`config.mk`:
```
export PLATFORM = asap7
export DESIGN_NAME = io_dma_flat
export DESIGN_NICKNAME = d
export VERILOG_FILES = /design/src/rtl/io_pkg.sv /design/src/rtl/io_dma_if.sv /design/src/rtl/io_dma.sv /design/src/flat_wrapper.sv
export SDC_FILE = /design/constraint.sdc
export NUM_CORES = 1
export LEC_CHECK = 0
export ABC_AREA = 1
export BUFFER_PORTS_ARGS = -buffer_cell BUFx4_ASAP7_75t_R
export CAP_MARGIN = 15
export CELL_PAD_IN_SITES_DETAIL_PLACEMENT = 0
export CELL_PAD_IN_SITES_GLOBAL_PLACEMENT = 1
export CORE_MARGIN = 1
export CORE_UTILIZATION = 30
export CORNER = TC
export CTS_CLUSTER_DIAMETER = 5
export CTS_CLUSTER_SIZE = 20
export DETAILED_ROUTE_END_ITERATION = 8
export GPL_ROUTABILITY_DRIVEN = 0
export PLACE_DENSITY_LB_ADDON = 0.1
export SLEW_MARGIN = 20
export SYNTH_ARGS = -nofsm -noshare
export SYNTH_HDL_FRONTEND = slang
export SYNTH_SLANG_ARGS = --single-unit
```
`constraint.sdc`:
```
# times in ps, capacitances in fF
create_clock -name clk -period 290 [get_ports clk]
set_clock_uncertainty 5 [all_clocks]
set_input_delay 29 -clock clk [delete_from_list [all_inputs] [get_ports clk]]
set_output_delay 29 -clock clk [all_outputs]
set_load 2 [all_outputs]
```
`src/rtl/io_pkg.sv`:
```
// rtl/io_pkg.sv - shared state encoding and IO map for the peripheral bus
package io_pkg;

  localparam int IO_DW = 16;
  localparam int IO_AW = 12;

  // IO map shared with the IO responder
  localparam logic [IO_AW-1:0] GPI_A = 12'h000;
  localparam logic [IO_AW-1:0] GPO_A = 12'h001;

  typedef enum logic [1:0] {
    IDLE = 2'd0,
    RD   = 2'd1,
    WR   = 2'd2
  } state_t;

endpackage

```
`src/rtl/io_dma_if.sv`:
```
// rtl/io_dma_if.sv - peripheral bus port between an initiator and the IO responder
interface io_dma_if #(
  parameter int DW = 16,
  parameter int AW = 12
) ();

  logic [AW-1:0] m_addr;
  logic [DW-1:0] m_wdata;
  logic          m_we;
  logic [DW-1:0] m_rdata;

  modport master (
    output m_addr,
    output m_wdata,
    output m_we,
    input  m_rdata
  );

  modport slave (
    input  m_addr,
    input  m_wdata,
    input  m_we,
    output m_rdata
  );

endinterface

```
`src/rtl/io_dma.sv`:
```
// rtl/io_dma.sv - block copy engine issuing read-then-write pairs on the peripheral bus
module io_dma
  import io_pkg::*;
#(
  parameter int DW = 16,
  parameter int AW = 12
) (
  input  logic          clk,
  input  logic          rst,
  input  logic          start,
  input  logic          abort,
  input  logic [AW-1:0] src_addr,
  input  logic [AW-1:0] dst_addr,
  input  logic [AW-1:0] len,
  input  logic          src_inc,
  input  logic          dst_inc,
  output logic          busy,
  output logic          done,
  io_dma_if.master      bus
);

  state_t        state_q;
  state_t        state_d;
  logic          done_d;
  logic          accept;
  logic [AW-1:0] src_q;
  logic [AW-1:0] dst_q;
  logic [AW-1:0] cnt_q;
  logic          src_inc_q;
  logic          dst_inc_q;

  // A request is only taken in IDLE and loses to a simultaneous abort
  assign accept = (state_q == IDLE) && start && !abort;

  // Next-state and completion decode
  always_comb begin
    state_d = state_q;
    done_d  = 1'b0;
    case (state_q)
      IDLE: begin
        if (accept) begin
          if (len != '0) begin
            state_d = RD;
          end else begin
            done_d = 1'b1;
          end
        end
      end
      RD: begin
        state_d = abort ? IDLE : WR;
      end
      WR: begin
        // The write on the bus this cycle completes even when aborted
        if (abort) begin
          state_d = IDLE;
        end else if (cnt_q == AW'(1)) begin
          state_d = IDLE;
          done_d  = 1'b1;
        end else begin
          state_d = RD;
        end
      end
      default: begin
        state_d = IDLE;
      end
    endcase
  end

  // State, busy and done registers
  always_ff @(posedge clk) begin
    if (rst) begin
      state_q <= IDLE;
      busy    <= 1'b0;
      done    <= 1'b0;
    end else begin
      state_q <= state_d;
      busy    <= (state_d != IDLE);
      done    <= done_d;
    end
  end

  // Transfer parameters: latched on accept, stepped as each write leaves the bus
  always_ff @(posedge clk) begin
    if (rst) begin
      src_q     <= '0;
      dst_q     <= '0;
      cnt_q     <= '0;
      src_inc_q <= 1'b0;
      dst_inc_q <= 1'b0;
    end else if (accept && (len != '0)) begin
      src_q     <= src_addr;
      dst_q     <= dst_addr;
      cnt_q     <= len;
      src_inc_q <= src_inc;
      dst_inc_q <= dst_inc;
    end else if (state_q == WR) begin
      cnt_q <= cnt_q - AW'(1);
      src_q <= src_q + AW'(src_inc_q);
      dst_q <= dst_q + AW'(dst_inc_q);
    end
  end

  // Bus drive decoded from state; write data passes the responder's read data straight through
  always_comb begin
    bus.m_addr  = '0;
    bus.m_we    = 1'b0;
    bus.m_wdata = '0;
    case (state_q)
      RD: begin
        bus.m_addr = src_q;
      end
      WR: begin
        bus.m_addr  = dst_q;
        bus.m_we    = 1'b1;
        bus.m_wdata = bus.m_rdata;
      end
      default: begin
        bus.m_addr = '0;
      end
    endcase
  end

endmodule

```
`src/flat_wrapper.sv`:
```
// flat-port wrapper written by rule: the top's interface ports become plain ports
module io_dma_flat import io_pkg::*;
#(
  parameter int DW = 16,
  parameter int AW = 12
)
  (clk, rst, start, abort, src_addr, dst_addr, len, src_inc, dst_inc, busy, done, bus_m_addr, bus_m_wdata, bus_m_we, bus_m_rdata);
  io_dma_if #(.DW(DW), .AW(AW)) bus_i ();
  input  logic clk;
  input  logic rst;
  input  logic start;
  input  logic abort;
  input  logic [AW-1:0] src_addr;
  input  logic [AW-1:0] dst_addr;
  input  logic [AW-1:0] len;
  input  logic src_inc;
  input  logic dst_inc;
  output logic busy;
  output logic done;
  output wire logic [$bits(bus_i.m_addr)-1:0] bus_m_addr;
  output wire logic [$bits(bus_i.m_wdata)-1:0] bus_m_wdata;
  output wire logic [$bits(bus_i.m_we)-1:0] bus_m_we;
  input wire logic [$bits(bus_i.m_rdata)-1:0] bus_m_rdata;
  assign bus_m_addr = bus_i.m_addr;
  assign bus_m_wdata = bus_i.m_wdata;
  assign bus_m_we = bus_i.m_we;
  assign bus_i.m_rdata = bus_m_rdata;
  io_dma #(.DW(DW), .AW(AW)) u_core (.clk(clk), .rst(rst), .start(start), .abort(abort), .src_addr(src_addr), .dst_addr(dst_addr), .len(len), .src_inc(src_inc), .dst_inc(dst_inc), .busy(busy), .done(done), .bus(bus_i));
endmodule
```
[Word level (Yosys, flattened, before mapping)]
Cells that the tools add are included.
Word-level totals
  bits in read-only memories: 0
  RAM bits: 0
  memories kept: 0
  register bits: 42
  output and inout port bits: 31
  latch bits: 0
Operators by class
  bitwise gates (word level): 0
  shift operators: 0
  div/mod/pow operators: 0
  reductions and logical operators: 8
  muxes and demuxes: 20
  equal/unequal tests: 3
  multipliers: 0
  order comparisons: 0
  add/sub/neg operators: 3
Operator list (count)
  $mux W12: 6
  $add A12 B1 Y12: 2
  $pmux W12 S2: 1
  $mux W16: 1
  $eq A12 B1 Y1 const B: 1
  $reduce_bool A12 Y1: 1
  $sub A12 B1 Y12 const B: 1
  $mux W2: 4
  $mux W1: 6
  $pmux W2 S3: 1
  $reduce_bool A2 Y1: 2
  $logic_and A1 B1 Y1: 3
  $eq A2 B1 Y1 const B: 1
  $eq A2 B2 Y1 const B: 1
  $logic_not A2 Y1: 1
  $pmux W1 S2: 1
  $logic_not A1 Y1: 1

[Longest topological paths before layout]
Gate-level depths: netlist of the first run.
  word-level depth: 6
  gate-level depth with buffers: 8
  gate-level depth less buffers: 8

[Worst setup path after synthesis of the first run]
No wires, ideal clock.
  path type: flip-flop to flip-flop
  from: register u_core.state_q[1]
  to: register u_core.cnt_q[0]
  required time: 267.0 ps
  data arrival time: 227.2 ps
  library setup time: 18.0 ps
  path slack: 39.8 ps
  cell stages (with the launch flop): 7
  period minus slack after synthesis: 250.2 ps
  path buffers: 2
  cell sequence: DFFHQNx1 > AND4x2 > OAI21x1 > BUFx6f > BUFx4f > AOI21x1 > OA21x2
On the way
  cells in the longest elaborated chain, start to end: 5
  elaborated cells on any way between the ends: 7
  those cells by class: eq/ne: 1; mux: 1; reduce/logical: 5
Ends and longest elaborated chain
  start: declaration: RTL line io_dma.sv:22  | state_t state_q;
  start signal: assignment: RTL line io_dma.sv:76  | state_q <= state_d;
  $logic_not A2 Y1: RTL line io_dma.sv:33  | assign accept = (state_q == IDLE) && start && !abort;
  $logic_and A1 B1 Y1 (2 in series): RTL line io_dma.sv:33
  $logic_and A1 B1 Y1: RTL line io_dma.sv:90  | end else if (accept && (len != '0)) begin
  $mux W12 / $reduce_bool A2 Y1 (equally long branches)
  end signal: assignment: RTL line io_dma.sv:93  | cnt_q <= len;
  end signal: assignment: RTL line io_dma.sv:97  | cnt_q <= cnt_q - AW'(1);
  end: declaration: RTL line io_dma.sv:28  | logic [AW-1:0] cnt_q;
Several ways; a longest one is shown, not always the timed one.
A chain may end at the register's enable or synchronous reset.

[Final worst setup path of the first run]
  from: register u_core.state_q[1]
  to: output port bus_m_wdata[14]
On the way
  cells in the longest elaborated chain, start to end: 2
Ends and longest elaborated chain
  $eq A2 B2 Y1: RTL line io_dma.sv:108  | case (state_q)
  $mux W16: RTL line io_dma.sv:108
  end: declaration: RTL line flat_wrapper.sv:21  | output wire logic [$bits(bus_i.m_wdata)-1:0] bus_m_wdata;
No other way between the ends.

==> run summary, run 1 <==
The run gives 0.303 as the effective utilization at floorplan. The floorplan step set the die height to 14.2 µm. The tools report the I/O pin count as 89. The largest family of logic cells by synthesized area was simple AND/OR/NAND/NOR gates.

The placed instances occupy a cell area of 55.9 µm². The path category of the worst min-delay check was input pin to flip-flop. The remaining max-slew budget at the tightest pin is 0.706, and the detailed-route DRC error count is 0. The async set-or-reset flop fraction in the synthesized netlist is 0, and the pin count of the biggest net entering global routing is 36. The placeable core region is 148 µm².

CTS saw 42 sinks. Across the VDD grid, the largest voltage drop is 2.17 mV. The signal on the critical path passes through INVx2 > BUFx3 > AND3x1 > BUFx4.

Counting every instance in the synthesized netlist gives 389. The number of max-slew violations in the final report was 0; the number of buffers and inverters on the critical path was 3. The largest total area in the synthesized netlist belongs to DFFHQNx1_ASAP7_75t_R. The area share of the largest cell type after synthesis came out at 0.272.

The number of hold-slack violations in the final timing report is 0. For the static leakage, the log shows 0.0549 µW. At the worst endpoint, the arrival time is 247 ps.

Ranked by instance count, the synthesized netlist is headed by INVx1_ASAP7_75t_R (55), NOR2x1_ASAP7_75t_R (50), DFFHQNx1_ASAP7_75t_R (42). The number of distinct standard cells referenced by the synthesized netlist is 27. The tools report the buffer type at the clock tree root as BUFx4_ASAP7_75t_R.

Worst-path cell with the longest stage delay: DFFHQNx1_ASAP7_75t_R. From synthesis to final layout, the design area changed by 30.9%. In this run, synthesis produced a sequential element count of 42.

The minimum clock period came out at 281 ps. For the part of the Yosys area used for sequential elements, the log shows 0.272. The worst setup path is captured at a primary output. The run gives 0.0701 as the total routing resource utilization after global routing.

The total die area was 203 µm²; the level count of the clock H-tree was 2. The cell area that synthesis handed to floorplanning was 45.0 µm². After the last flow step, the layout net total stands at 559. The run gives 1150 µm as the routed wire length.

INVx1_ASAP7_75t_R is the most common cell in the netlist. The clock edge transition at the registers on the reported setup and hold paths was 25 ps; the ratio of cells with drive above 1 in the final layout was 0.380. Of all nets on the critical path, the largest fanout is 16. Fill cells in the final layout number 821. The number of input and output port buffers inserted is 88, and the total congestion overflow is 0. The insertion delay to the later sink of the worst-skew pair is 59 ps. STA classifies the critical path startpoint as a flip-flop. The total power per unit cell area came out at 6930 nW/µm².

For this run, the leading register cell type out of synthesis is DFFHQNx1_ASAP7_75t_R. In this run the deepest clock path goes through 2 buffers. The first-pass GRT wire length was 1740 µm; the average wire per standard cell was 1.95 µm. Data on the critical path is required at its endpoint by 256 ps. Once detail routing completed, the nets flagged for antenna violations numbered 0.

The flow ran to the end, and the final reports show no timing, DRC or antenna violations. For this run, the slowest stage of the critical path takes 63 ps. The maximum achievable frequency came out at 3560 MHz.

The standard-cell row count came out at 45. Buffers inserted during clock tree synthesis total 5. For the number of violations of the max-capacitance limit, the log shows 0. The average instance in the mapped netlist occupies 0.116 µm². Setup violations remaining at the end of the flow were counted as 0. XOR/XNOR share of the synthesized area: 0.0392. The net count of the mapped netlist was 447. At the pin with the least slew margin, the transition time is 94.2 ps. The HPWL after detailed placement is 857 µm. The number of vias in the routed layout was 3593; the share of the synthesized area in compound gates (AO/OA/AOI/OAI) was 0.291.

The fraction of the mapped netlist area in adder cells works out to 0. In the post-synthesis netlist, the biggest area contributors are DFFHQNx1_ASAP7_75t_R (27%), AOI21x1_ASAP7_75t_R (11%), NOR2x1_ASAP7_75t_R (9.7%), OA21x2_ASAP7_75t_R (7.0%), NAND2x1_ASAP7_75t_R (6.6%). Number of warnings issued by yosys: 1.

The critical path in this run is classified as flip-flop to primary output. Kind of cell with the highest combined delay on the critical path: buffers and inverters. The horizontal die dimension was 14.2 µm. The via count of the first global-routing pass was 3606; the final clock period utilization by the worst path was 0.969.

The finished cells cover 58.9 µm². The share of synthesized cell area in and, or, nand and nor gates works out to 0.301. The logs give 0 for the count of antenna diodes in the layout and 408 µW for the overall power of the completed layout.

The count of routing violations after the opening detailed-route iteration was 37; the worst-case hold slack was 3.80 ps. The first detailed-routing pass took 2 iterations. Vias per cell: 6.09. TritonCTS built the clock tree.
-- layer usage --
layer  share of wire  vias up  track usage  wire length, µm
M4             0.056       70       0.0186               64
M6                 0        0            0                0
M2              0.39     1877        0.147              453
M3              0.50      152        0.145              569
M5             0.052        0       0.0300               60
M1                 -     1494            -                -
M7                 0        -            0                0
-- flip-flops by register name, indices dropped and copies added, names as in the netlist --
signal and flops:
u_core.src_q 12, u_core.cnt_q 12, u_core.state_q 2, u_core.src_inc_q 1, u_core.dst_q 12, u_core.done 1, u_core.dst_inc_q 1, u_core.busy 1
-- worst register-to-register path, stage delays in order (launching register included) --
cell                  delay, ps
DFFHQNx1_ASAP7_75t_R         68
BUFx3_ASAP7_75t_R            26
AND4x2_ASAP7_75t_R           45
OAI21x1_ASAP7_75t_R          25
BUFx6f_ASAP7_75t_R           40
NOR2x1_ASAP7_75t_R           31
AOI21x1_ASAP7_75t_R          14
AOI21x1_ASAP7_75t_R          14
-- logic make-up (layout without fill, tap and decap cells) --
kind of cell,after synthesis,count (layout)
flops,42,42
buf+inv,77,187
simple gates,142,143
compound gates,117,117
xor+xnor,11,11
-- report_power, final --
group	internal, µW	switching [µW]
Combinational	59.2	58.7
Sequential	184	10.3
Clock	37.8	57.8
Total	281	127
-- cell type report --
cell class	instances	area, µm²	area share
timing repair buffer	123	12.2	0.206
multi-input combinational	271	28.6	0.486
tap	90	2.62	0.0446
sequential	42	12.2	0.208
clock buffer	6	0.627	0.0106
inverter	58	2.61	0.0443
-- stage by stage --
stage	setup TNS, ps	utilization	setup slack [ps]	instances
4_1_cts	0	0.394	0.406	585
3_3_place_gp	0	0.377	27.4	559
6_report	0	0.397	8.90	590
2_1_floorplan	0	-	39.8	389
5_1_grt	-0.795	0.397	-0.627	590
3_5_place_dp	0	0.377	26.8	559
-- layout by cell type (no fill, tap or decap), drive strengths merged --
cell type  instances
BUF              129
INV               58
NOR2              52
DFFHQN            42
AOI21             41
NAND2             35
OA21              31
AND3              27
OAI21             20
AO21              12
AO22              12
XOR2              11
NAND3             10
AND2               8
OR3                4
NOR3               3
AND4               3
OR4                1
AOI211             1
-- final timing paths --
path	end	cells after the start	start	slack [ps]
worst min-delay path	u_core.state_q[1]$_SDFF_PP0_	4	abort	4
worst max register to register	u_core.src_q[5]$_SDFFE_PP0P_	7	u_core.state_q[0]$_SDFF_PP0_	10
worst max-delay path	bus_m_wdata[14]	4	u_core.state_q[1]$_SDFF_PP0_	9
worst min register to register	u_core.dst_inc_q$_SDFFE_PP0P_	1	u_core.dst_inc_q$_SDFFE_PP0P_	54
-- timing repair --
action,4_1_cts,5_1_grt
gates cloned,1,2
hold endpoints to repair,16,0
setup endpoints to repair,28,12
hold buffers,16,0
pin swaps,1,1
resized for setup,10,0
setup buffers,3,3
Power figures use the tool's default switching activity.
==> run 2: changes to the inputs <==
CTS_BUF_LIST = BUFx16f_ASAP7_75t_R   (was unset)
==> run summary, run 2 (synthesized netlist as in run 1, its figures left out) <==
The setup total negative slack was 0 ps (unchanged); the number of hold-slack violations in the final timing report was 0 (unchanged). The library cell used most frequently in the layout, excluding fill and tap cells, is BUFx4_ASAP7_75t_R. Placed wire-length estimate: 857 µm (unchanged). The tools report the I/O pin count as 89 (unchanged). The number of clock sinks seen by CTS came out at 42 (unchanged). The number of vias in the routed layout was 3483 (-3.1%). The placeable core region is 148 µm² (unchanged), and the static leakage is 0.0537 µW (-2.3%). The slowest stage of the critical path is the DFFHQNx1_ASAP7_75t_R cell.

The total congestion overflow was 0 (unchanged); the vias per cell was 6.15 (+1.0%). The final clock period utilization by the worst path works out to 0.962 (-0.00778). For the number of violations of the max-capacitance limit, the log shows 0 (unchanged). Clock edge transition at the registers on the reported setup and hold paths: 11 ps (-14 ps). In the layout the commonest cells are BUFx4_ASAP7_75t_R (88), INVx1_ASAP7_75t_R (53), NOR2x1_ASAP7_75t_R (49), DFFHQNx1_ASAP7_75t_R (42), AOI21x1_ASAP7_75t_R (41). The number of max-slew violations in the final report was 0 (unchanged). The worst-case hold slack was 11.5 ps (+7.68 ps). Reg-to-reg setup timing slack: 21 ps (+11 ps). In this run the worst hold path is classified as input pin to flip-flop. The vertical die dimension was 14.2 µm (unchanged). The run gives 5 (unchanged) as the number of CTS-inserted buffers.

The maximum buffer depth of the clock tree came out at 2 (unchanged). The most critical setup path has its startpoint at u_core.state_q[0]$_SDFF_PP0_. The origin of the worst min-delay path is len[1]. The overall power of the completed layout is 499 µW (+22%), and the standard-cell row count is 45 (unchanged). For the total die area, the log shows 203 µm² (unchanged). Compared with the post-synthesis result, the final layout area differs by 28.5%. The run gives 2 (unchanged) as the level count of the clock H-tree. The minimum clock period was 279 ps (-2.26 ps); the residual antenna-violating net count after detailed routing was 0 (unchanged).

The horizontal die dimension came out at 14.2 µm (unchanged). The first-pass GRT wire length was 1690 µm (-2.9%). The routed wire length is 1090 µm (-5.1%), and the count of placed standard cells in the final layout, fillers left out is 566 (-4.1%). The flow ran to the end, and the final reports show no timing, DRC or antenna violations.

In this run the critical register-to-register path is launched from u_core.state_q[1]$_SDFF_PP0_. The tools report the critical path startpoint category as a flip-flop. The total number of nets in the final design was 535 (-4.3%). In this run the clock root is driven by a BUFx16f_ASAP7_75t_R. The slew at the pin closest to its max-slew limit was 92.5 ps (-1.68 ps). In the final layout, the registers with the most flip-flops are u_core.cnt_q (12), u_core.dst_q (12), u_core.src_q (12). The worst setup path is captured at a primary output. The worst stage delay on the critical path came out at 60 ps (-4 ps).

Startpoint-to-endpoint class of the critical path: flip-flop to primary output. The count of routing violations after the opening detailed-route iteration was 34 (-8.1%); the worst path arrival time was 245 ps (-2 ps). The maximum achievable frequency was 3590 MHz (+0.81%); the worst voltage drop across the vdd grid was 2.97 mV (+37%). For the count of antenna diodes in the layout, the log shows 0 (unchanged). The insertion delay to the later sink of the worst-skew pair was 41 ps (-18 ps). The remaining max-slew budget at the tightest pin is 0.711 (+0.00526). The via count of the first global-routing pass is 3516 (-2.5%), and the total power per unit cell area is 8640 nW/µm² (+25%). The run gives 0 (unchanged) as the detailed-route DRC error count.

The largest driver fanout on the critical path was 19 (+3). Pin count of the biggest net entering global routing: 36 (unchanged). TritonCTS built the clock tree. The number of endpoints failing setup at the final stage is 0 (unchanged), and the average wire per standard cell is 1.92 µm (-1.1%). The required arrival time at the worst endpoint is 256 ps (about the same). The number of input and output port buffers inserted is 88 (unchanged). The critical path goes through BUFx3 > NOR2x2 > AO22x1 > BUFx4. Setup repair after global routing left no endpoint under its margin. First-pass detailed-route iteration total: 2 (unchanged).

The cell total after placement was 559 (unchanged); the ratio of cells with drive above 1 in the final layout was 0.347 (-0.0334). For the total routing resource utilization after global routing, the log shows 0.0681 (-0.00197). For the effective utilization at floorplan, the log shows 0.303 (unchanged).
==> run 2: changes by cell type in the layout (fill, tap and decap cells not counted), moves of 2 or more <==
cell,before,now
BUFx16f_ASAP7_75t_R,0,5
BUFx2_ASAP7_75t_R,17,0
BUFx3_ASAP7_75t_R,13,10
BUFx4_ASAP7_75t_R,94,88
BUFx6f_ASAP7_75t_R,3,1
==> run 2: worst paths after layout <==
path,cells after the start,to
max,4,bus_m_addr[0]
min,3,u_core.cnt_q[1]$_SDFFE_PP0P_
max reg2reg,6,u_core.src_q[5]$_SDFFE_PP0P_
min reg2reg,1,u_core.dst_inc_q$_SDFFE_PP0P_
==> run 2: stage by stage <==
stage | setup WS (ps) | instance area [µm²] | utilization
floorplan | 39.8 | 45.0 | -
global placement | 27.4 | 55.9 | 0.377
detailed placement | 26.8 | 55.9 | 0.377
CTS | 3.67 | 57.6 | 0.389
global route | 1.20 | 57.8 | 0.390
finish | 11.2 | 57.8 | 0.390
==> run 2: report_power, final <==
part,switching [µW],internal [µW],leakage [µW]
registers,10.3,188,0.00941
clock network,69.7,120,0.00261
logic,56.8,55.1,0.0417
==> run 2: final cells by class <==
class,instances,area (µm²)
fill,809,90.5
multi-input combinational,270,28.5
sequential,42,12.2
timing repair buffer,100,10.2
tap,90,2.62
inverter,58,2.61
clock buffer,5,1.60
clock inverter,1,0.0583
==> run 2: repair_timing <==
action	4_1_cts	5_1_grt
endpoints found under the setup margin	12	4
setup buffers	0	1
gates resized for setup	2	2
hold buffers	0	0
pin swaps	0	1
==> run 2: critical path: cells and delay by family, from the launching register on <==
family	cells	cell delay (ps)
AO/OA/AOI/OAI	1	38
buffers and inverters	2	70
flip-flops	1	60
AND/OR/NAND/NOR	1	33
==> run 2: layer usage <==
metal,global-route usage,wire length (µm),vias to the layer above
M1,-,-,1445
M7,0,0,-
M4,0.0192,67,72
M5,0.0306,64,0
M2,0.143,423,1813
M3,0.139,533,153
M6,0,0,0
==> run 3: changes to the inputs <==
SETUP_SLACK_MARGIN = 15.0   (was unset)
==> run summary, run 3 (synthesized netlist as in run 1, its figures left out) <==
The overall power of the completed layout was 502 µW (+0.46%). The library cell used most frequently in the layout, excluding fill and tap cells, is BUFx4_ASAP7_75t_R. Startpoint-to-endpoint class of the critical path: flip-flop to primary output.

The logs give 0.0683 (+0.000212) for the total routing resource utilization after global routing and 807 (-0.25%) for the number of fill cells in the layout. The run gives 42 (unchanged) as the number of clock sinks seen by CTS. The ratio of cells with drive above 1 in the final layout works out to 0.353 (+0.00618).

The tools report the count of placed standard cells in the final layout, fillers left out as 569 (+0.53%). The total die area was 203 µm² (unchanged). The flow ran to the end, and the final reports show no timing, DRC or antenna violations. For the multi-input logic area, the log shows 28.6 µm² (+0.51%). Number of violations of the max-capacitance limit: 0 (unchanged).

The routed wire length came out at 1130 µm (+3.8%). The run gives 23.6 ps (+12.4 ps) as the worst-case setup margin in the final layout. The tools report the required arrival time at the worst endpoint as 256 ps (about the same). The cts-stage hold buffer count is 0 (unchanged). The run gives 0 (unchanged) as the number of endpoints failing setup at the final stage. The logs give 1700 µm (+0.41%) for the first-pass GRT wire length and 857 µm (unchanged) for the placed wire-length estimate. The number of max-slew violations in the final report came out at 0 (unchanged). The number of vias in the routed layout was 3520 (+1.1%); the worst slack at placement was 26.8 ps (unchanged). The effective utilization at floorplan is 0.303 (unchanged), and the number of input and output port buffers inserted is 88 (unchanged).

I/O pin count: 89 (unchanged). The maximum achievable frequency came out at 3750 MHz (+4.7%). The vias per cell is 6.19 (+0.53%). In the final layout, the registers with the most flip-flops are u_core.cnt_q (12), u_core.dst_q (12), u_core.src_q (12). The maximum buffer depth of the clock tree is 2 (unchanged).

The via count of the first global-routing pass was 3524 (+0.23%). TritonCTS built the clock tree. For the residual antenna-violating net count after detailed routing, the log shows 0 (unchanged). Leaving out fill and tap cells, the most frequent cells in the layout are BUFx4_ASAP7_75t_R (89), INVx1_ASAP7_75t_R (53), NOR2x1_ASAP7_75t_R (49), AOI21x1_ASAP7_75t_R (41), DFFHQNx1_ASAP7_75t_R (41). The logs give 58.3 µm² (+0.93%) for the post-layout instance area and 36 (unchanged) for the pin count of the biggest net entering global routing. Critical path startpoint category: a flip-flop.

Setup repair after global routing could not meet its margin everywhere. Total power per unit cell area: 8600 nW/µm² (-0.47%). The run gives 2 (unchanged) as the first-pass detailed-route iteration total. The number of CTS-inserted buffers is 5 (unchanged). The average wire per standard cell was 1.99 µm (+3.2%); the worst path arrival time was 232 ps (-12 ps).

The run gives 45 (unchanged) as the standard-cell row count. In this run the worst hold path is classified as input pin to flip-flop. The tools report the cell total after placement as 559 (unchanged).

The horizontal die dimension is 14.2 µm (unchanged), and the largest driver fanout on the critical path is 16 (-3). The level count of the clock H-tree came out at 2 (unchanged). The minimum clock period came out at 266 ps (-12.4 ps).

The setup total negative slack was 0 ps (unchanged). The kind of end point of the critical path was a primary output. Area of all sequential standard cells: 12.3 µm² (+0.12%). The number of hold-slack violations in the final timing report was 0 (unchanged). The final clock period utilization by the worst path was 0.919 (-0.0429).

The worst voltage drop across the vdd grid is 2.97 mV (+0.21%), and the slew at the pin closest to its max-slew limit is 92.0 ps (-0.530 ps). The standard cell area after detailed placement was 55.9 µm² (unchanged); the vertical die dimension was 14.2 µm (unchanged). Placeable core region: 148 µm² (unchanged). The clock edge transition at the registers on the reported setup and hold paths was 11 ps (about the same). The layout-stage area growth over the synthesis result works out to 29.7%. For the remaining max-slew budget at the tightest pin, the log shows 0.713 (+0.00166). The run gives 0 (unchanged) as the detailed-route DRC error count. The insertion delay to the later sink of the worst-skew pair is 41 ps (about the same), and the static leakage is 0.0548 µW (+2.1%).

The logs give 43 (+26%) for the count of routing violations after the opening detailed-route iteration and 538 (+0.56%) for the total number of nets in the final design. Clock tree synthesis selected as its root buffer the cell BUFx16f_ASAP7_75t_R. The total congestion overflow came out at 0 (unchanged). Count of antenna diodes in the layout: 0 (unchanged).
run 3: area by class of cell:
class                   instances  area share
clock buffers                   5      0.0275
clock inverters                 1    0.000999
inverters                      58      0.0450
multi-input cells             271       0.490
flip-flops and latches         42       0.210
well taps                      90      0.0450
repair buffers                102       0.181
run 3: repair_timing:
item / CTS / global route
cloned: 0 / 2
resized for setup: 6 / 7
setup buffers: 2 / 0
pin swaps: 2 / 1
endpoints found under the setup margin: 12 / 27
run 3: power by group:
part	internal, µW	leakage [µW]	switching (µW)	total, µW
Sequential	188	0.00946	10.4	198
Clock	120	0.00261	70.4	190
Combinational	56.1	0.0427	57.4	114
Total	364	0.0548	138	502
run 3: per-layer routing:
metal | GRT usage | vias to the layer above | routed length [µm] | share of wire
M7 | 0 | - | 0 | 0
M6 | 0 | 0 | 0 | 0
M5 | 0.0306 | 0 | 64 | 0.057
M4 | 0.0192 | 72 | 78 | 0.069
M3 | 0.139 | 171 | 554 | 0.49
M2 | 0.143 | 1825 | 432 | 0.38
M1 | - | 1452 | - | -
run 3: path summary, 6_finish.rpt:
| check | slack, ps | from | cells after the start | end |
|---|---|---|---|---|
| min reg2reg | 55 | u_core.dst_inc_q$_SDFFE_PP0P_ | 1 | u_core.dst_inc_q$_SDFFE_PP0P_ |
| min | 12 | len[1] | 3 | u_core.cnt_q[1]$_SDFFE_PP0P_ |
| max reg2reg | 24 | u_core.state_q[1]$_SDFF_PP0_ | 6 | u_core.src_q[5]$_SDFFE_PP0P_ |
| max | 24 | u_core.state_q[1]$_SDFF_PP0_ | 4 | bus_m_wdata[14] |
run 3: through the flow:
stage,hold WS (ps),util
finish,11.9,0.394
floorplan,28.7,-
detailed placement,53.7,0.377
global placement,54.7,0.377
global route,11.7,0.394
CTS,9.87,0.391
run 3: worst max-delay path, stage by stage (launching register included):
cell and delay (ps):
DFFHQNx2_ASAP7_75t_R 75, INVx3_ASAP7_75t_R 26, BUFx4f_ASAP7_75t_R 32, AND3x1_ASAP7_75t_R 29
BUFx4_ASAP7_75t_R 26
